The PDK used here is ASAP7 with modified .lib files: the timing, capacitance and power values were changed, while the .lef, .gds and wire RC files are unchanged. All results below are for the modified .lib, and differ from what the original PDK gives.

## src/rtl/gbdt_score_accum.sv

```systemverilog
// Accumulates streamed leaf values into 8 saturating class scores per round, hands each round to max_result and publishes the winner.
// Scores appear one cycle after a leaf is accepted; leaf_ready is high only while accumulating, and each round waits indefinitely for max_done.
module gbdt_score_accum #(
  parameter int NUM_ROUNDS = 4,
  parameter int SCORE_W    = 32
) (
  input  logic                    gbdt_clk,
  input  logic                    gbdt_rst_n,
  input  logic                    start,
  input  logic                    leaf_valid,
  input  logic [SCORE_W-1:0]      leaf_value,
  input  logic [2:0]              leaf_class,
  input  logic                    leaf_last,
  output logic                    leaf_ready,
  output logic [7:0][SCORE_W-1:0] results,
  output logic [1:0]              round,
  output logic                    max_enable,
  output logic [SCORE_W-1:0]      old_max_result,
  output logic [4:0]              old_max_class,
  input  logic                    max_done,
  input  logic [SCORE_W-1:0]      new_max_result,
  input  logic [4:0]              new_max_class,
  output logic                    busy,
  output logic                    result_valid,
  output logic [4:0]              final_class,
  output logic [SCORE_W-1:0]      final_score
);

  typedef enum logic [1:0] {IDLE, ACCUM, MAXW, FIN} state_t;

  localparam logic [1:0] LAST_ROUND = 2'(NUM_ROUNDS - 1);

  state_t                    r_state;
  state_t                    w_state_nxt;
  logic                      w_accept;
  logic                      w_round_done;
  logic [SCORE_W:0]          w_sum;
  logic [SCORE_W-1:0]        w_sat_sum;

  logic [7:0][SCORE_W-1:0]   r_results;
  logic [1:0]                r_round;
  logic                      r_leaf_ready;
  logic                      r_max_enable;
  logic                      r_busy;
  logic                      r_result_valid;
  logic [SCORE_W-1:0]        r_old_max_result;
  logic [4:0]                r_old_max_class;
  logic [4:0]                r_final_class;
  logic [SCORE_W-1:0]        r_final_score;

  always_comb begin
    w_state_nxt  = r_state;
    w_accept     = 1'b0;
    w_round_done = 1'b0;
    case (r_state)
      IDLE: begin
        if (start) w_state_nxt = ACCUM;
      end
      ACCUM: begin
        w_accept = leaf_valid;
        if (leaf_valid && leaf_last) w_state_nxt = MAXW;
      end
      MAXW: begin
        if (max_done) begin
          w_round_done = 1'b1;
          w_state_nxt  = (r_round < LAST_ROUND) ? ACCUM : FIN;
        end
      end
      FIN: begin
        w_state_nxt = IDLE;
      end
      default: begin
        w_state_nxt = IDLE;
      end
    endcase
  end

  // One extra carry bit detects overflow; the score then pins at all-ones.
  always_comb begin
    w_sum     = {1'b0, r_results[leaf_class]} + {1'b0, leaf_value};
    w_sat_sum = w_sum[SCORE_W] ? {SCORE_W{1'b1}} : w_sum[SCORE_W-1:0];
  end

  always_ff @(posedge gbdt_clk) begin
    if (!gbdt_rst_n) begin
      r_state          <= IDLE;
      r_results        <= '0;
      r_round          <= '0;
      r_leaf_ready     <= 1'b0;
      r_max_enable     <= 1'b0;
      r_busy           <= 1'b0;
      r_result_valid   <= 1'b0;
      r_old_max_result <= '0;
      r_old_max_class  <= '0;
      r_final_class    <= '0;
      r_final_score    <= '0;
    end else begin
      r_state        <= w_state_nxt;
      // Status flags are registered from the next state so they track it exactly.
      r_leaf_ready   <= (w_state_nxt == ACCUM);
      r_max_enable   <= (w_state_nxt == MAXW);
      r_busy         <= (w_state_nxt != IDLE);
      r_result_valid <= (w_state_nxt == FIN);

      if (r_state == IDLE && start) begin
        r_results        <= '0;
        r_round          <= '0;
        r_old_max_result <= '0;
        r_old_max_class  <= '0;
      end

      if (w_accept) r_results[leaf_class] <= w_sat_sum;

      if (w_round_done) begin
        r_old_max_result <= new_max_result;
        r_old_max_class  <= new_max_class;
        if (r_round < LAST_ROUND) begin
          r_round   <= r_round + 2'd1;
          r_results <= '0;
        end else begin
          r_final_class <= new_max_class;
          r_final_score <= new_max_result;
        end
      end
    end
  end

  assign leaf_ready     = r_leaf_ready;
  assign results        = r_results;
  assign round          = r_round;
  assign max_enable     = r_max_enable;
  assign old_max_result = r_old_max_result;
  assign old_max_class  = r_old_max_class;
  assign busy           = r_busy;
  assign result_valid   = r_result_valid;
  assign final_class    = r_final_class;
  assign final_score    = r_final_score;

endmodule

```

## config.mk

```make
export PLATFORM = asap7
export DESIGN_NAME = gbdt_score_accum
export DESIGN_NICKNAME = d
export VERILOG_FILES = /design/src/rtl/gbdt_score_accum.sv
export SDC_FILE = /design/constraint.sdc
export NUM_CORES = 1
export LEC_CHECK = 0
export BC_NLDM_LIB_FILES = /design/modified/asap7sc7p5t_AO_RVT_FF_nldm_211120.lib /design/modified/asap7sc7p5t_INVBUF_RVT_FF_nldm_220122.lib /design/modified/asap7sc7p5t_OA_RVT_FF_nldm_211120.lib /design/modified/asap7sc7p5t_SIMPLE_RVT_FF_nldm_211120.lib /design/modified/asap7sc7p5t_SEQ_RVT_FF_nldm_220123.lib
export BUFFER_PORTS_ARGS = -buffer_cell BUFx2_ASAP7_75t_R
export CAP_MARGIN = 10
export CORE_ASPECT_RATIO = 0.7
export CORE_MARGIN = 1.2
export CORE_UTILIZATION = 35
export CORNER = BC
export DETAILED_ROUTE_END_ITERATION = 8
export GPL_TIMING_DRIVEN = 0
export PLACE_DENSITY = 0.62
export SYNTH_ARGS = -nofsm -noshare
export SYNTH_HDL_FRONTEND = slang
export SYNTH_SLANG_ARGS = --single-unit
```

## constraint.sdc

```tcl
# times in ps, capacitances in fF
create_clock -name gbdt_clk -period 840 [get_ports gbdt_clk]
set_input_delay 126 -clock gbdt_clk [delete_from_list [all_inputs] [get_ports gbdt_clk]]
set_output_delay 126 -clock gbdt_clk [all_outputs]
set_load 0.5 [all_outputs]
```

## asap7_excerpts/config.mk

```make
# Some lines of asap7/config.mk
# A value set with ?= is a default, which the design's own settings replace.
export DONT_USE_CELLS          = *x1p*_ASAP7* *xp*_ASAP7*
export DONT_USE_CELLS          += SDF* ICG*
export PLACE_DENSITY ?= 0.60
export MIN_ROUTING_LAYER       ?= M2
export MIN_CLK_ROUTING_LAYER   ?= M4
export MAX_ROUTING_LAYER       ?= M7
```

## asap7_excerpts/tech.lef

```lef
# Some lines of asap7/lef/asap7_tech_1x_201209.lef
LAYER M2
  TYPE ROUTING ;
  DIRECTION HORIZONTAL ;
  WIDTH 0.018 ;
  PITCH 0.045 0.036 ;
END M2
LAYER M3
  TYPE ROUTING ;
  DIRECTION VERTICAL ;
  PITCH 0.036 ;
  WIDTH 0.018 ;
END M3
LAYER M4
  TYPE ROUTING ;
  DIRECTION HORIZONTAL ;
  PITCH 0.048 ;
  WIDTH 0.024 ;
END M4
LAYER M5
  TYPE ROUTING ;
  DIRECTION VERTICAL ;
  PITCH 0.048 ;
  WIDTH 0.024 ;
END M5
LAYER M6
  TYPE ROUTING ;
  DIRECTION HORIZONTAL ;
  PITCH 0.064 ;
  WIDTH 0.032 ;
END M6
LAYER M7
  TYPE ROUTING ;
  DIRECTION VERTICAL ;
  PITCH 0.064 ;
  WIDTH 0.032 ;
  TYPE ROUTING ;
  DIRECTION VERTICAL ;
END M7
# Some lines of asap7/lef/asap7sc7p5t_28_R_1x_220121a.lef
SITE asap7sc7p5t
  CLASS CORE ;
  SIZE 0.054 BY 0.270 ;
END asap7sc7p5t
```

## asap7_excerpts/setRC.tcl

```tcl
# Some lines of asap7/setRC.tcl
# kohm/um and fF/um, for estimates until the routed wires are extracted.
set_layer_rc -layer M2 -resistance 4.62311E-02 -capacitance 1.84542E-01
set_layer_rc -layer M3 -resistance 3.63251E-02 -capacitance 1.53955E-01
set_layer_rc -layer M4 -resistance 2.03083E-02 -capacitance 1.89434E-01
set_layer_rc -layer M5 -resistance 1.93005E-02 -capacitance 1.71593E-01
set_layer_rc -layer M6 -resistance 1.18619E-02 -capacitance 1.76146E-01
set_layer_rc -layer M7 -resistance 1.25311E-02 -capacitance 1.47030E-01
set_wire_rc -signal -resistance 3.23151E-02 -capacitance 1.73323E-01
set_wire_rc -clock -resistance 5.13971E-02 -capacitance 1.44549E-01
```

## asap7_excerpts/modified/cells.lib

```liberty
/* modified .lib (not the original values) */
/* An excerpt, not the whole library; the values are the modified ones that the flow read. It holds,
   for a selection of cell families, the type with the most total area after synthesis of the first
   run. It also covers part of the worst setup path after synthesis of the first run. Some of that
   path's arcs have their delay table, with only the index points near the path's slews and loads.
   Of an arc's conditions, only those that set its delay on the path are kept. Further tables are
   examples, with their first few index points only. All files have the units and conditions of the
   first. Everything else is left out. */
/* /design/modified/asap7sc7p5t_AO_RVT_FF_nldm_211120.lib (modified) */
library (asap7sc7p5t_AO_RVT_FF_nldm_211120) {
  delay_model : table_lookup;
  capacitive_load_unit (1,ff);
  leakage_power_unit : "1pW";
  time_unit : "1ps";
  voltage_unit : "1V";
  input_threshold_pct_fall : 50;
  input_threshold_pct_rise : 50;
  nom_voltage : 0.77;
  output_threshold_pct_fall : 50;
  output_threshold_pct_rise : 50;
  slew_lower_threshold_pct_fall : 10;
  slew_lower_threshold_pct_rise : 10;
  slew_upper_threshold_pct_fall : 90;
  slew_upper_threshold_pct_rise : 90;
  lu_table_template (delay_template_7x7_x1) {
    variable_1 : input_net_transition;
    variable_2 : total_output_net_capacitance;
  }
  cell (AO21x1_ASAP7_75t_R) {
    area : 0.08748;
    leakage_power () {
      value : 58.2307;
    }
    pin (Y) {
      direction : output;
      function : "(A1 * A2) + (B)";
    }
    pin (A1) {
      direction : input;
      capacitance : 0.477406;
      rise_capacitance : 0.477406;
      fall_capacitance : 0.47093;
    }
    pin (A2) {
      direction : input;
      capacitance : 0.488313;
      rise_capacitance : 0.488313;
      fall_capacitance : 0.488181;
    }
    pin (B) {
      direction : input;
      capacitance : 0.488537;
      rise_capacitance : 0.48265;
      fall_capacitance : 0.488537;
    }
  }
  cell (AO32x1_ASAP7_75t_R) {
    area : 0.11664;
    pin (Y) {
      direction : output;
      function : "(A1 * A2 * A3) + (B1 * B2)";
      timing () {
        related_pin : "A2";
        timing_sense : positive_unate;
        timing_type : combinational;
        when : "(A1 * A3 * B1 * !B2)";
        cell_fall (delay_template_7x7_x1) {
          index_1 ("5, 10");
          index_2 ("1.44, 2.88");
          values ( \
            "19.2793, 22.7499", \
            "20.2631, 23.7392" \
          );
        }
      }
    }
    pin (A1) {
      direction : input;
      capacitance : 0.428068;
      rise_capacitance : 0.424295;
      fall_capacitance : 0.428068;
    }
    pin (A2) {
      direction : input;
      capacitance : 0.361697;
      rise_capacitance : 0.361697;
      fall_capacitance : 0.359119;
    }
    pin (A3) {
      direction : input;
      capacitance : 0.398435;
      rise_capacitance : 0.398435;
      fall_capacitance : 0.395651;
    }
    pin (B1) {
      direction : input;
      capacitance : 0.37415;
      rise_capacitance : 0.373572;
      fall_capacitance : 0.37415;
    }
    pin (B2) {
      direction : input;
      capacitance : 0.341179;
      rise_capacitance : 0.341179;
      fall_capacitance : 0.337225;
    }
  }
}
/* /design/modified/asap7sc7p5t_INVBUF_RVT_FF_nldm_220122.lib (modified) */
library (asap7sc7p5t_INVBUF_RVT_FF_nldm_211120) {
  lu_table_template (delay_template_7x7_x1) {
    variable_1 : input_net_transition;
    variable_2 : total_output_net_capacitance;
  }
  power_lut_template (power_template_7x7_x1) {
    variable_1 : input_transition_time;
    variable_2 : total_output_net_capacitance;
  }
  cell (BUFx2_ASAP7_75t_R) {
    area : 0.0729;
    leakage_power () {
      value : 40.8799;
    }
    pin (Y) {
      direction : output;
      function : "A";
      timing () {
        related_pin : "A";
        timing_sense : positive_unate;
        timing_type : combinational;
        cell_fall (delay_template_7x7_x1) {
          index_1 ("5, 10, 20");
          index_2 ("1.44, 2.88, 5.76");
          values ( \
            "14.8686, 17.3221, 21.5573", \
            "16.6866, 19.1421, 23.3447", \
            "20.156, 22.6211, 26.8268" \
          );
        }
      }
      internal_power () {
        related_pin : "A";
        rise_power (power_template_7x7_x1) {
          index_1 ("5, 10");
          index_2 ("1.44, 2.88");
          values ( \
            "0.209536, 0.219098", \
            "0.203264, 0.21159" \
          );
        }
      }
    }
    pin (A) {
      direction : input;
      capacitance : 0.438552;
      rise_capacitance : 0.438552;
      fall_capacitance : 0.438297;
    }
  }
  cell (INVx1_ASAP7_75t_R) {
    area : 0.04374;
    leakage_power () {
      value : 24.7883;
    }
    pin (Y) {
      direction : output;
      function : "!A";
      timing () {
        related_pin : "A";
        timing_sense : negative_unate;
        timing_type : combinational;
        cell_fall (delay_template_7x7_x1) {
          index_1 ("10, 20, 40, 80");
          index_2 ("0.72, 1.44");
          values ( \
            "6.9152, 9.28595", \
            "8.70644, 11.8874", \
            "10.9407, 15.2295", \
            "13.5791, 19.3342" \
          );
        }
      }
    }
    pin (A) {
      direction : input;
      capacitance : 0.629019;
      rise_capacitance : 0.628984;
      fall_capacitance : 0.629019;
    }
  }
}
/* /design/modified/asap7sc7p5t_OA_RVT_FF_nldm_211120.lib (modified) */
library (asap7sc7p5t_OA_RVT_FF_nldm_211120) {
  lu_table_template (delay_template_7x7_x1) {
    variable_1 : input_net_transition;
    variable_2 : total_output_net_capacitance;
  }
  power_lut_template (power_template_7x7_x1) {
    variable_1 : input_transition_time;
    variable_2 : total_output_net_capacitance;
  }
  cell (OA21x2_ASAP7_75t_R) {
    area : 0.10206;
    pin (Y) {
      direction : output;
      function : "(A1 * B) + (A2 * B)";
      timing () {
        related_pin : "A2";
        timing_sense : positive_unate;
        timing_type : combinational;
        cell_fall (delay_template_7x7_x1) {
          index_1 ("5, 10, 20");
          index_2 ("1.44, 2.88, 5.76");
          values ( \
            "19.5933, 22.4759, 27.2593", \
            "21.214, 24.0374, 28.8165", \
            "24.6938, 27.531, 32.2992" \
          );
        }
      }
    }
    pin (A1) {
      direction : input;
      capacitance : 0.451401;
      rise_capacitance : 0.445388;
      fall_capacitance : 0.451401;
    }
    pin (A2) {
      direction : input;
      capacitance : 0.473398;
      rise_capacitance : 0.473398;
      fall_capacitance : 0.473347;
    }
    pin (B) {
      direction : input;
      capacitance : 0.464514;
      rise_capacitance : 0.464514;
      fall_capacitance : 0.459354;
    }
  }
  cell (OAI22x1_ASAP7_75t_R) {
    area : 0.1458;
    leakage_power () {
      value : 97.2632;
    }
    pin (Y) {
      direction : output;
      function : "(!A1 * !A2) + (!B1 * !B2)";
      internal_power () {
        related_pin : "B2";
        when : "(!A1 * A2 * !B1)";
        rise_power (power_template_7x7_x1) {
          index_1 ("5, 10, 20");
          index_2 ("0.72, 1.44");
          values ( \
            "0.504092, 0.50543", \
            "0.495454, 0.495867", \
            "0.493895, 0.494897" \
          );
        }
      }
    }
    pin (A1) {
      direction : input;
      capacitance : 0.874277;
      rise_capacitance : 0.862342;
      fall_capacitance : 0.874277;
    }
    pin (A2) {
      direction : input;
      capacitance : 0.974689;
      rise_capacitance : 0.974689;
      fall_capacitance : 0.973988;
    }
    pin (B1) {
      direction : input;
      capacitance : 0.806205;
      rise_capacitance : 0.805197;
      fall_capacitance : 0.806205;
    }
    pin (B2) {
      direction : input;
      capacitance : 0.91196;
      rise_capacitance : 0.91196;
      fall_capacitance : 0.899951;
    }
  }
}
/* /design/modified/asap7sc7p5t_SIMPLE_RVT_FF_nldm_211120.lib (modified) */
library (asap7sc7p5t_SIMPLE_RVT_FF_nldm_250407) {
  lu_table_template (delay_template_7x7) {
    variable_1 : input_net_transition;
    variable_2 : total_output_net_capacitance;
  }
  cell (AND2x2_ASAP7_75t_R) {
    area : 0.08748;
    cell_leakage_power : 62.1449;
    leakage_power () {
      value : 62.1449;
    }
    pin (Y) {
      direction : output;
      function : "(A * B)";
    }
    pin (A) {
      direction : input;
      capacitance : 0.361937;
      rise_capacitance : 0.361937;
      fall_capacitance : 0.354711;
    }
    pin (B) {
      direction : input;
      capacitance : 0.369287;
      rise_capacitance : 0.368729;
      fall_capacitance : 0.369287;
    }
  }
  cell (AND4x1_ASAP7_75t_R) {
    area : 0.10206;
    pin (Y) {
      direction : output;
      function : "(A * B * C * D)";
      timing () {
        related_pin : "D";
        timing_sense : positive_unate;
        timing_type : combinational;
        cell_rise (delay_template_7x7) {
          index_1 ("10, 20");
          index_2 ("2.88, 5.76");
          values ( \
            "28.3651, 36.3435", \
            "29.3493, 37.3313" \
          );
        }
      }
    }
    pin (A) {
      direction : input;
      capacitance : 0.420858;
      rise_capacitance : 0.420088;
      fall_capacitance : 0.420858;
    }
    pin (B) {
      direction : input;
      capacitance : 0.39287;
      rise_capacitance : 0.39287;
      fall_capacitance : 0.386122;
    }
    pin (C) {
      direction : input;
      capacitance : 0.391751;
      rise_capacitance : 0.391751;
      fall_capacitance : 0.384404;
    }
    pin (D) {
      direction : input;
      capacitance : 0.403236;
      rise_capacitance : 0.403236;
      fall_capacitance : 0.395423;
    }
  }
  cell (FAx1_ASAP7_75t_R) {
    area : 0.20412;
    pin (CON) {
      direction : output;
      function : "(!A * !B) + (!A * !CI) + (!B * !CI)";
      timing () {
        related_pin : "B";
        timing_sense : negative_unate;
        timing_type : combinational;
        when : "(!A * CI)";
        cell_rise (delay_template_7x7) {
          index_1 ("5, 10");
          index_2 ("0.72, 1.44");
          values ( \
            "14.2271, 17.8773", \
            "15.4991, 19.1969" \
          );
        }
      }
    }
    pin (SN) {
      direction : output;
      function : "(A * B * !CI) + (A * !B * CI) + (!A * B * CI) + (!A * !B * !CI)";
    }
    pin (A) {
      direction : input;
      capacitance : 1.71636;
      rise_capacitance : 1.71636;
      fall_capacitance : 1.71478;
    }
    pin (B) {
      direction : input;
      capacitance : 1.88326;
      rise_capacitance : 1.88052;
      fall_capacitance : 1.88326;
    }
    pin (CI) {
      direction : input;
      capacitance : 1.38708;
      rise_capacitance : 1.38519;
      fall_capacitance : 1.38708;
    }
  }
  cell (MAJx2_ASAP7_75t_R) {
    area : 0.13122;
    cell_leakage_power : 100.611;
    leakage_power () {
      value : 100.611;
    }
    pin (Y) {
      direction : output;
      function : "(A * B) + (A * C) + (B * C)";
    }
    pin (A) {
      direction : input;
      capacitance : 0.554475;
      rise_capacitance : 0.554475;
      fall_capacitance : 0.554218;
    }
    pin (B) {
      direction : input;
      capacitance : 1.05059;
      rise_capacitance : 1.04131;
      fall_capacitance : 1.05059;
    }
    pin (C) {
      direction : input;
      capacitance : 0.90473;
      rise_capacitance : 0.902588;
      fall_capacitance : 0.90473;
    }
  }
  cell (NAND2x1_ASAP7_75t_R) {
    area : 0.08748;
    cell_leakage_power : 56.9578;
    leakage_power () {
      value : 56.9578;
    }
    pin (Y) {
      direction : output;
      function : "(!A) + (!B)";
    }
    pin (A) {
      direction : input;
      capacitance : 0.712127;
      rise_capacitance : 0.712127;
      fall_capacitance : 0.689905;
    }
    pin (B) {
      direction : input;
      capacitance : 0.713163;
      rise_capacitance : 0.7121;
      fall_capacitance : 0.713163;
    }
  }
  cell (NAND3x1_ASAP7_75t_R) {
    area : 0.16038;
    pin (Y) {
      direction : output;
      function : "(!A) + (!B) + (!C)";
      timing () {
        related_pin : "B";
        timing_sense : negative_unate;
        timing_type : combinational;
        cell_rise (delay_template_7x7) {
          index_1 ("10, 20");
          index_2 ("0.72, 1.44");
          values ( \
            "9.43619, 11.2192", \
            "12.1213, 14.098" \
          );
        }
      }
    }
    pin (A) {
      direction : input;
      capacitance : 0.937649;
      rise_capacitance : 0.934738;
      fall_capacitance : 0.937649;
    }
    pin (B) {
      direction : input;
      capacitance : 0.912094;
      rise_capacitance : 0.912094;
      fall_capacitance : 0.882473;
    }
    pin (C) {
      direction : input;
      capacitance : 0.880051;
      rise_capacitance : 0.880051;
      fall_capacitance : 0.847249;
    }
  }
  cell (NOR2x1_ASAP7_75t_R) {
    area : 0.08748;
    cell_leakage_power : 38.5332;
    leakage_power () {
      value : 38.5332;
    }
    pin (Y) {
      direction : output;
      function : "(!A * !B)";
      timing () {
        related_pin : "A";
        timing_sense : negative_unate;
        timing_type : combinational;
        cell_rise (delay_template_7x7) {
          index_1 ("5, 10, 20");
          index_2 ("0.72, 1.44, 2.88");
          values ( \
            "6.0407, 7.72253, 11.012", \
            "7.12574, 8.86125, 12.1671", \
            "8.52362, 10.5928, 14.2662" \
          );
        }
      }
    }
    pin (A) {
      direction : input;
      capacitance : 0.81708;
      rise_capacitance : 0.789563;
      fall_capacitance : 0.81708;
    }
    pin (B) {
      direction : input;
      capacitance : 0.828143;
      rise_capacitance : 0.828143;
      fall_capacitance : 0.826673;
    }
  }
  cell (OR3x1_ASAP7_75t_R) {
    area : 0.08748;
    cell_leakage_power : 40.7718;
    leakage_power () {
      value : 40.7718;
    }
    pin (Y) {
      direction : output;
      function : "(A) + (B) + (C)";
    }
    pin (A) {
      direction : input;
      capacitance : 0.53603;
      rise_capacitance : 0.53603;
      fall_capacitance : 0.535023;
    }
    pin (B) {
      direction : input;
      capacitance : 0.502813;
      rise_capacitance : 0.493197;
      fall_capacitance : 0.502813;
    }
    pin (C) {
      direction : input;
      capacitance : 0.52994;
      rise_capacitance : 0.519194;
      fall_capacitance : 0.52994;
    }
  }
  cell (OR4x1_ASAP7_75t_R) {
    area : 0.10206;
    pin (Y) {
      direction : output;
      function : "(A) + (B) + (C) + (D)";
      timing () {
        related_pin : "D";
        timing_sense : positive_unate;
        timing_type : combinational;
        cell_fall (delay_template_7x7) {
          index_1 ("10, 20");
          index_2 ("1.44, 2.88");
          values ( \
            "24.7758, 28.7725", \
            "26.0628, 30.0593" \
          );
        }
      }
    }
    pin (A) {
      direction : input;
      capacitance : 0.538683;
      rise_capacitance : 0.538683;
      fall_capacitance : 0.537412;
    }
    pin (B) {
      direction : input;
      capacitance : 0.503189;
      rise_capacitance : 0.493758;
      fall_capacitance : 0.503189;
    }
    pin (C) {
      direction : input;
      capacitance : 0.502114;
      rise_capacitance : 0.491726;
      fall_capacitance : 0.502114;
    }
    pin (D) {
      direction : input;
      capacitance : 0.516963;
      rise_capacitance : 0.505669;
      fall_capacitance : 0.516963;
    }
  }
  cell (XNOR2x2_ASAP7_75t_R) {
    area : 0.16038;
    cell_leakage_power : 100.337;
    leakage_power () {
      value : 100.337;
    }
    pin (Y) {
      direction : output;
      function : "(A * B) + (!A * !B)";
      timing () {
        related_pin : "A";
        timing_sense : non_unate;
        timing_type : combinational;
        cell_rise (delay_template_7x7) {
          index_1 ("5, 10, 20");
          index_2 ("1.44, 2.88");
          values ( \
            "22.1868, 24.6129", \
            "23.423, 25.8549", \
            "25.5868, 28.0156" \
          );
        }
      }
    }
    pin (A) {
      direction : input;
      capacitance : 0.779213;
      rise_capacitance : 0.774598;
      fall_capacitance : 0.779213;
    }
    pin (B) {
      direction : input;
      capacitance : 0.730325;
      rise_capacitance : 0.730325;
      fall_capacitance : 0.661116;
    }
  }
}
/* /design/modified/asap7sc7p5t_SEQ_RVT_FF_nldm_220123.lib (modified) */
library (asap7sc7p5t_SEQ_RVT_FF_nldm_220123) {
  lu_table_template (delay_template_7x7) {
    variable_1 : input_net_transition;
    variable_2 : total_output_net_capacitance;
  }
  power_lut_template (passive_power_template_7x1) {
    variable_1 : input_transition_time;
  }
  cell (DFFHQNx1_ASAP7_75t_R) {
    area : 0.2916;
    leakage_power () {
      value : 75.349;
    }
    pin (QN) {
      direction : output;
      function : "IQN";
      timing () {
        related_pin : "CLK";
        timing_sense : non_unate;
        timing_type : rising_edge;
        cell_rise (delay_template_7x7) {
          index_1 ("5, 10");
          index_2 ("0.72, 1.44");
          values ( \
            "27.0039, 29.669", \
            "28.2622, 30.8954" \
          );
        }
      }
    }
    pin (CLK) {
      direction : input;
      capacitance : 0.433268;
      rise_capacitance : 0.429483;
      fall_capacitance : 0.433268;
      internal_power () {
        when : "(!D * !QN)";
        fall_power (passive_power_template_7x1) {
          index_1 ("5, 10");
          values ( \
            "0.875926, 0.868855" \
          );
        }
      }
    }
    pin (D) {
      direction : input;
      capacitance : 0.51572;
      rise_capacitance : 0.51572;
      fall_capacitance : 0.513982;
    }
    ff (IQN,IQNN) {
      clocked_on : "CLK";
      next_state : "!D";
    }
  }
}
```

(results with the modified .lib)
Cells and area after synthesis of the first run, for the excerpt's cell types
instances and area
  library cell                   count  total area (um^2)
  DFFHQNx1                       338    98.561
  OAI22x1                        188    27.410
  BUFx2                          229    16.694
  INVx1                          356    15.571
  AO21x1                         174    15.222
  AND2x2                         124    10.848
  NAND2x1                        68     5.949
  OR3x1                          63     5.511
  AND4x1                         47     4.797
  OA21x2                         45     4.593
  NOR2x1                         52     4.549
  XNOR2x2                        24     3.849
  MAJx2                          23     3.018
  AO32x1                         24     2.799
  OR4x1                          8      0.816
  NAND3x1                        4      0.642
  FAx1                           1      0.204
  types not in the excerpt (25)  394    49.280
  all cells                      2,162  270.313

Worst setup path after synthesis of the first run, arc by arc
OpenSTA, ideal clock, no wires.

start of the path
  path kind = input-to-reg
  input arrival = 126.0 ps

arcs
  library cell  timing arc  edges         slew at the input (ps)  fanout  load (fF)  cell delay (ps)  output arrival (ps)
  BUFx6f        A -> Y      fall -> fall  0.0                     9       6.31       13.2             139.2
  BUFx6f        A -> Y      fall -> fall  9.7                     10      4.92       16.0             155.2
  BUFx2         A -> Y      fall -> fall  8.4                     10      5.64       22.6             177.8
  OA211x2       A2 -> Y     fall -> fall  18.8                    1       0.50       28.4             206.1
  OR3x1         B -> Y      fall -> fall  10.3                    3       1.17       18.7             224.8
  AND3x1        C -> Y      fall -> fall  9.2                     1       0.44       11.5             236.2
  BUFx2         A -> Y      fall -> fall  4.6                     1       1.88       15.5             251.7
  FAx1          B -> CON    fall -> rise  8.9                     2       1.36       18.5             270.2
  INVx1         A -> Y      rise -> fall  29.6                    2       0.99       11.2             281.4
  OR3x1         A -> Y      fall -> fall  13.6                    1       0.47       16.5             297.9
  OA21x2        A2 -> Y     fall -> fall  6.3                     2       0.73       18.6             316.5
  AO32x1        A2 -> Y     fall -> fall  7.4                     4       2.37       22.0             338.5
  AND5x1        B -> Y      fall -> fall  14.0                    3       1.47       18.4             356.8
  OR4x1         D -> Y      fall -> fall  10.0                    3       2.05       26.5             383.3
  NAND3x1       B -> Y      fall -> rise  14.2                    1       0.40       9.7              393.0
  AND4x1        D -> Y      rise -> rise  10.9                    8       3.16       29.2             422.3
  OA211x2       A1 -> Y     rise -> rise  23.3                    1       0.44       25.8             448.1
  BUFx2         A -> Y      rise -> rise  8.5                     1       0.52       13.8             461.9

end of the path
  data arrival time = 461.9 ps
  data required time = 828.0 ps
  setup slack = 366.2 ps

(results with the modified .lib)
==> results of run 1 <==
-- per-layer routing --
metal  global-route usage  vias to the layer above  share of wire
M3                  0.239                     2357           0.43
M2                  0.288                    13200           0.35
M1                      -                     8220              -
M6                      0                        0         0.0011
M7                      0                        -              0
M4                 0.0779                      537           0.17
M5                 0.0354                        8          0.051
-- power groups by stage --
stage	Combinational (uW)	Clock (uW)	Sequential, uW
3_3_place_gp	230	0	767
4_1_cts	232	471	744
6_report	238	472	744
5_1_grt	243	487	743
3_5_place_dp	231	0	768
2_1_floorplan	171	0	767
-- cell families (layout without fill, tap and decap cells) --
kind of cell               Yosys count  after routing  synth area share
AOI/OAI and AO/OA                  709            709             0.321
buffers and inverters              620           1068             0.132
and+or+nand+nor                    433            433             0.148
DFF                                338            338             0.365
xor gates and xnor gates            38             38            0.0225
adders and majority gates           24             24            0.0119
-- flip-flops by register name (all words and copies together) (netlist names) --
name and flops:
results 256, max_enable 1, busy 1, old_max_class 5
r_state 2, result_valid 1, final_class 5, old_max_result 32
leaf_ready 1, round 2, final_score 32
-- critical path, stage by stage --
cell and delay, ps:
BUFx2 17, BUFx3 23, BUFx2 31, OA211x2 40, OR3x1 20, AND3x1 12
BUFx2 16, FAx1 20, INVx1 12, OR3x1 22, OA21x2 22, AO32x1 25
AO21x1 22, AO21x1 21, AOI211x1 30, BUFx3 33, OAI21x1 29, AO32x1 26
BUFx2 14
-- area by class of cell --
| type | count | area share |
|---|---|---|
| buffer | 263 | 0.0635 |
| clock buffer | 31 | 0.0272 |
| clock inverter | 6 | 0.00212 |
| inverter | 357 | 0.0495 |
| multi-input combinational | 1204 | 0.431 |
| sequential | 338 | 0.312 |
| tap | 213 | 0.0197 |
| timing repair buffer | 411 | 0.0949 |
-- stage by stage --
stage,instance area [sq um],std cells
4_1_cts,316,2823
3_3_place_gp,306,2786
5_1_grt,316,2823
2_1_floorplan,270,2162
3_5_place_dp,306,2786
6_report,316,2823
-- placed cells by master (no fill, tap or decap), types with 17 or more instances in the layout --
cell type,instances
BUFx2,644
INVx1,356
DFFHQNx1,338
OAI22x1,188
AO21x1,174
OA211x2,150
AND2x2,124
NAND2x1,68
OR3x1,63
NOR2x1,52
AND4x1,47
AO22x1,46
OA21x2,45
AND3x1,32
BUFx3,27
AO32x1,24
XNOR2x2,24
MAJx2,23
OAI21x1,19
BUFx16f,18
AO221x1,17
OR2x2,17
-- final timing paths --
path | from | endpoint | cells after the start | slack, ps
setup reg to reg | results[32]$_SDFF_PN0_ | results[88]$_SDFF_PN0_ | 17 | 425
hold reg to reg | results[20]$_SDFF_PN0_ | results[20]$_SDFF_PN0_ | 1 | 29
hold / removal | results[20]$_SDFF_PN0_ | results[20]$_SDFF_PN0_ | 1 | 29
setup / recovery | leaf_class[1] | results[88]$_SDFF_PN0_ | 19 | 330
==> results.toml, run 1 <==
[clock_tree]
cts_max_level = 1
post-cts-setup-buffer-count = 0
ctsResizeCount = 0
clk_path_buf_depth = 3
cts_tree = "built"
cts-root-buf = "BUFx8"
insertion_delay_ps = 77
clock-sinks = 338
cts_hold_buf = 0
numCtsBuffers = 21
path_clk_slew_ps = 13

[placed_design]
port_buffers = 411
dpl.hpwl_mm = 8.36
dp_slack_ps = 267
gp_congestion = 0.655

[routing]
wl_m2_mm = 3.63
dr_wl_m4_mm = 1.79
postRouteAntennaNets = 0
vias = 24400
drt-vias-per-instance = 8.63
wl_mm = 10.5
drc = 0
post_drt_wl_per_cell_um = 3.71
m3_length_mm = 4.50
drt-pass1-iter-count = 4
drtIter0Drc = 539

[yosys]
synth_common_cells = "356 x INVx1, 338 x DFFHQNx1, 229 x BUFx2"
ys.flop_type = "DFFHQNx1"
yosysWarnings = 1
syn_area_per_cell_sq_um = 0.125
synth_most_common_cell = "INVx1"
synth_top_area_cell = "DFFHQNx1"
ys_seq_area_frac = 0.365
netlist_instances = 2162
netlist_area_sq_um = 270
synth_top_cell_area_share = 0.365
async_reset_ff_frac = 0
ys_ff_latch = 338
synth.top_cells.by_area = "DFFHQNx1 36%, OAI22x1 10%, OA211x2 6.5%"
synth.distinct_cells = 42
syn_nets = 2241

[job]
maxCapViolCount = 0

[power]
vdd_drop_max_mv = 2.41
powerDensity_nw_per_um2 = 4600
net-switching-power_uw = 345
cellLeakagePower_uw = 0.132
seqPwrFrac = 0.512
power_uw = 1450
p_int_uw = 1110
sw_frac_of_total = 0.238
power_frac_clock = 0.325
combPwrFrac = 0.164

[floorplan]
fp-row-count = 85
die_y_um = 25.7
ios = 414
dieArea_sq_um = 914
coreArea_sq_um = 761
start_util = 0.355
die_x_um = 35.6

[timing]
finClkSkew_ps = 9.42
relSlewSlack = 0.767
hold_slack_ps = 29.2
fin_tns_setup_ps = 0
period_share = 0.607
finalMaxSlewViolations = 0
finalHoldViolCount = 0
finalCriticalPeriod_ps = 510
setup_viol_count_final = 0
max_freq_ghz = 1.96
worst_pin_slew_ps = 74.6
rsz0062_at_grt = "false"
finalWorstSetupSlack_ps = 330

[grt]
grt_use_total = 0.130
grt_max_degree = 23
grt-ovfl-total = 0
grt_pass1_vias = 20600
grt_pass1_wl_mm = 14.1

[worst_hold_path]
hold_path.class = "flip-flop to flip-flop"

[cells_and_area]
diodes = 0
post-route-util = 0.415
syn_to_final_growth_pct = 16.8
final-seq-area_sq_um = 98.6
fillers = 3767
multi_input_area_sq_um = 136
fin_nets = 2675
drive_above_1_share = 0.438

[critical_path]
cp_max_fo = 10
required_ps = 908
start_kind = "input pin"
critical_path_class = "input pin to flip-flop"
crit_arrival_ps = 578
cp-end-kind = "flip-flop"

[outcome]
status = "finished clean"
No activity file was read; power rests on OpenSTA's default activity.
==> inputs of run 2 (changes only) <==
ABC_AREA = 1   (was unset)
PLACE_DENSITY = 0.63   (was 0.62)
clock period = 410 ps   (was 840 ps; I/O delays follow)
(results with the modified .lib)
==> results.toml, run 2 <==
[outcome]
status = "finished clean"

[cells_and_area]
largest_reg_flops = 256
final_cell_mix = "717 x NAND2x1, 553 x BUFx2, 442 x INVx1"
final_cell_area_sq_um = 395
syn_to_final_growth_pct = 13.6
diodes = 0
drive_above_1_share = 0.253
mostFrequentLayoutCell = "NAND2x1"
fillers = 5141
fin_nets = 3493

[timing]
period_share = 0.878
finalWorstSetupSlack_ps = 49.9
relSlewSlack = 0.746
finalMaxSlewViolations = 0
finalCriticalPeriod_ps = 360
rsz0062_at_grt = "false"
hold_slack_ps = 5.14
setup_viol_count_final = 0
worst_pin_slew_ps = 81.3
finalHoldViolCount = 0
max_freq_ghz = 2.78
finClkSkew_ps = 8.70

[yosys]
ys_seq_area_frac = 0.284
ys.flop_type = "DFFHQNx1"
synth.distinct_cells = 37
async_reset_ff_frac = 0
synth_most_common_cell = "NAND2x1"
syn_area_per_cell_sq_um = 0.117
synth_top_area_cell = "DFFHQNx1"
syn_nets = 3042
ys_ff_latch = 338
yosysWarnings = 1
synth.top_cells.by_area = "DFFHQNx1 28%, NAND2x1 18%, AOI21x1 9.4%"
netlist_area_sq_um = 347
netlist_instances = 2963
synth_top_cell_area_share = 0.284
synth_common_cells = "717 x NAND2x1, 442 x INVx1, 338 x DFFHQNx1"

[routing]
postRouteAntennaNets = 0
wl_m2_mm = 4.67
m3_length_mm = 6.07
drt-pass1-iter-count = 6
drt-vias-per-instance = 7.85
drtIter0Drc = 406
dr_wl_m4_mm = 1.55
post_drt_wl_per_cell_um = 3.52
wl_mm = 12.9
vias = 28800
drc = 0

[job]
maxCapViolCount = 0

[grt]
grt_pass1_vias = 24200
grt_pass1_wl_mm = 17.3
grt-ovfl-total = 0
grt_use_total = 0.129
grt_max_degree = 21

[clock_tree]
path_clk_slew_ps = 14
numCtsBuffers = 23
clk_path_buf_depth = 3
cts_tree = "built"
cts-root-buf = "BUFx8"
clock-sinks = 338
insertion_delay_ps = 77
ctsResizeCount = 0
post-cts-setup-buffer-count = 0
cts_max_level = 1

[worst_hold_path]
hold_start = "new_max_result[7]"
hold_path.class = "input pin to flip-flop"

[floorplan]
ios = 414
die_x_um = 40.1
coreArea_sq_um = 984
die_y_um = 28.8
fp-row-count = 97
start_util = 0.353
dieArea_sq_um = 1150

[critical_path]
reg2reg_from = "results[65]$_SDFF_PN0_"
cp_max_fo = 10
crit_arrival_ps = 430
start_kind = "input pin"
critical_path_class = "input pin to flip-flop"
cp-end-kind = "flip-flop"
crit_start = "leaf_class[1]"
required_ps = 480
ff2ff_setup_slack_ps = 93

[placed_design]
port_buffers = 410
gp_congestion = 0.644
dpl.hpwl_mm = 10.4
dp_slack_ps = -15.8
dpl_cell_area_sq_um = 384

[power]
powerDensity_nw_per_um2 = 7310
cellLeakagePower_uw = 0.174
vdd_drop_max_mv = 3.50
run 2: cell count changes in the layout (fill, tap and decap cells not counted), sizes merged, moves of 136 or more:
cell	delta
NAND2	+678
NOR2	+290
NAND3	+136
OA211	-150
OAI22	-188
AOI21	+273
run 2: metal layers:
layer  GRT usage  part of all wire  vias to the layer above
M7             0                 0                        -
M6             0                 0                        2
M5        0.0352             0.050                        4
M4        0.0482              0.12                      515
M3         0.258              0.47                     2207
M2         0.286              0.36                    15900
M1             -                 -                    10200
run 2: power breakdown:
group / internal [uW] / total [uW] / switching, uW
clock network: 512 / 940 / 428
logic: 132 / 433 / 300
registers: 1510 / 1510 / 4.26
total: 2150 / 2890 / 733
run 2: cell families after synthesis:
| kind of cell | count (synthesis) | share of synthesized area |
|---|---|---|
| simple gates | 1321 | 0.377 |
| compound gates | 661 | 0.227 |
| buf+inv | 623 | 0.103 |
| flops | 338 | 0.284 |
| xor+xnor | 19 | 0.00881 |
| fa+ha+maj | 1 | 0.000587 |
run 2: worst paths after layout:
kind / to / cells after the start
worst max-delay path: results[230]$_SDFF_PN0_ / 23
worst min-delay path: final_score[7]$_SDFFE_PN0P_ / 2
worst max register to register: results[230]$_SDFF_PN0_ / 21
worst min register to register: round[1]$_SDFF_PN0_ / 2
run 2: critical path, stage by stage:
cell	delay, ps
BUFx2	17
BUFx6f	22
NOR2x2	22
BUFx12f	25
BUFx6f	22
NAND3x1	10
NAND2x1	6
NOR2x1	10
INVx1	11
FAx1	22
NOR3x1	17
NAND2x1	12
NAND2x1	13
NAND2x1	11
NAND2x1	11
NAND2x1	11
NAND2x1	10
NAND2x1	10
NAND2x2	13
NOR2x1	27
INVx2	24
NAND2x1	12
AOI21x1	6
run 2: cell type report:
cell class,instances,area (sq um),share of cell area
Tap cell,243,7.09,0.0180
Multi-Input combinational cell,2002,213,0.540
Sequential cell,338,98.6,0.250
Timing Repair Buffer,426,31.1,0.0787
Inverter,452,20.0,0.0508
Buffer,171,15.6,0.0396
Clock buffer,35,8.21,0.0208
Clock inverter,4,0.846,0.00214
run 2: through the flow:
stage               power [uW]  instances  setup TNS [ps]   util
floorplan                 1870       2963               0      -
global placement          1980       3616            -517  0.391
detailed placement        1980       3616            -585  0.391
CTS                       2880       3670               0  0.401
global route              2930       3671               0  0.401
finish                    2890       3671               0  0.401
run 2: timing repair:
item | 4_1_cts | 5_1_grt
hold buffers | 15 | 1
hold endpoints to repair | 15 | 1
endpoints found under the setup margin | 0 | 0
==> inputs of run 3 (changes only) <==
ABC_AREA = 0   (was 1)
PLACE_DENSITY = 0.64   (was 0.63)
(results with the modified .lib)
==> results.toml, run 3 (same netlist as run 1, synthesis figures left out) <==
[outcome]
status = "finished with violations"
violations = "setup timing"

[routing]
drt-vias-per-instance = 8.63
wl_mm = 10.4
post_drt_wl_per_cell_um = 3.68
m3_length_mm = 4.45
dr.max_layer_used = "M6"
postRouteAntennaNets = 0
drtIter0Drc = 545
vias = 24400
wl_m2_mm = 3.60
drt-pass1-iter-count = 4
dr_wl_m4_mm = 1.81
drc = 0

[clock_tree]
clock-sinks = 338
numCtsBuffers = 21
path_clk_slew_ps = 16
clk_path_buf_depth = 3
cts_hold_buf = 0
cts-root-buf = "BUFx8"
cts_tree = "built"
cts_max_level = 1
insertion_delay_ps = 77

[worst_hold_path]
hold_start = "new_max_class[3]"
hold_path.class = "input pin to flip-flop"

[timing]
period_share = 1.00
relSlewSlack = 0.769
finalWorstSetupSlack_ps = -0.635
max_freq_ghz = 2.44
finalCriticalPeriod_ps = 411
finClkSkew_ps = 8.73
hold_slack_ps = 11.0
finalHoldViolCount = 0
finalMaxSlewViolations = 0
worst_pin_slew_ps = 73.9
setup_viol_count_final = 2

[floorplan]
start_util = 0.355
die_x_um = 35.6
ios = 414
die_y_um = 25.7
dieArea_sq_um = 914
fp-row-count = 85
coreArea_sq_um = 761

[job]
maxCapViolCount = 0

[critical_path]
cpMostUsedCell = "BUFx6f"
cp-end-kind = "flip-flop"
crit_arrival_ps = 478
cp_max_fo = 10
crit_start = "leaf_class[0]"
path_cells = "BUFx6f -> BUFx6f -> BUFx4f -> OA211x2 -> OR3x1 -> AND3x1 -> BUFx2 -> FAx1 -> INVx1 -> OR3x1 -> OA21x2 -> AO32x1 -> AO21x2 -> AO21x1 -> AOI211x1 -> BUFx6f -> BUFx3 -> AND2x2 -> BUFx3 -> OAI22x1"
reg2reg_from = "results[96]$_SDFF_PN0_"
cpMaxStageDelayCell = "OA211x2"
required_ps = 477
critical_path_class = "input pin to flip-flop"
max_stage_delay_ps = 32
start_kind = "input pin"

[cells_and_area]
largest_reg_flops = 256
mostFrequentLayoutCell = "BUFx2"
fillers = 3746
diodes = 0
syn_to_final_growth_pct = 17.2
fin_nets = 2677
final_cell_mix = "635 x BUFx2, 356 x INVx1, 338 x DFFHQNx1"
drive_above_1_share = 0.439

[placed_design]
dpl.hpwl_mm = 8.41
gp_congestion = 0.661
port_buffers = 411

[power]
cellLeakagePower_uw = 0.132
vdd_drop_max_mv = 4.61
powerDensity_nw_per_um2 = 9450
power_uw = 3000

[grt]
grt_use_total = 0.130
grt_max_degree = 25
grt-ovfl-total = 0
grt_pass1_wl_mm = 14.1
grt_pass1_vias = 20300
run 3: cell types whose count changed in the layout (fill, tap and decap cells not counted), moves of 47 or more:
cell	change
OAI21x1	-57
OA211x2	+150
OR3x1	+63
AND4x1	+47
INVx1	-86
AO21x1	+120
NAND3x1	-130
OAI22x1	+188
NAND2x1	-649
AND2x2	+66
BUFx2	+82
AOI22x1	-74
NOR2x1	-274
AOI21x1	-273
run 3: per-layer routing:
layer / track usage / vias to the layer above
M7: 0 / -
M6: 0 / 0
M5: 0.0375 / 6
M4: 0.0730 / 506
M3: 0.237 / 2525
M2: 0.290 / 13100
M1: - / 8223
run 3: area by class of cell:
cell class	count	area [sq um]	share of cell area
inverter	357	15.6	0.0493
buffer	260	20.1	0.0633
tap	213	6.21	0.0196
timing repair buffer	416	30.5	0.0961
clock inverter	8	1.40	0.00442
sequential	338	98.6	0.311
multi-input combinational	1204	136	0.430
clock buffer	28	8.40	0.0265
run 3: timing repair:
item,4_1_cts,5_1_grt
endpoints found under the setup margin,219,171
pin swaps,1,2
gates resized for setup,0,9
setup buffers,2,3
run 3: power by group:
part | internal, uW | switching, uW | total, uW | leakage, uW
Sequential | 1510 | 7.79 | 1520 | 0.0279
Clock | 556 | 428 | 984 | 0.00441
Combinational | 201 | 288 | 489 | 0.100
Total | 2270 | 724 | 3000 | 0.132
run 3: final timing paths:
path,cells after the start,endpoint,slack [ps]
worst max-delay path,20,results[11]$_SDFF_PN0_,-0.6
worst min-delay path,3,old_max_class[3]$_SDFFE_PN0P_,11
worst max register to register,18,results[11]$_SDFF_PN0_,7
worst min register to register,1,results[19]$_SDFF_PN0_,29
run 3: critical path: cells and delay by family:
family | cells | cell delay, ps
buf+inv | 8 | 146
simple gates | 4 | 72
fa+ha+maj | 1 | 18
compound gates | 7 | 155
run 3: per-stage QoR:
stage / worst slack, ps / util / cell area, sq um / cells / TNS, ps
floorplan: 0.661 / - / 270 / 2162 / 0
global placement: -93.3 / 0.403 / 306 / 2786 / -20990
detailed placement: -96.2 / 0.403 / 306 / 2786 / -21171
CTS: 0.273 / 0.416 / 316 / 2822 / 0
global route: -0.0384 / 0.416 / 317 / 2824 / -0.0384
finish: -0.635 / 0.416 / 317 / 2824 / -0.682
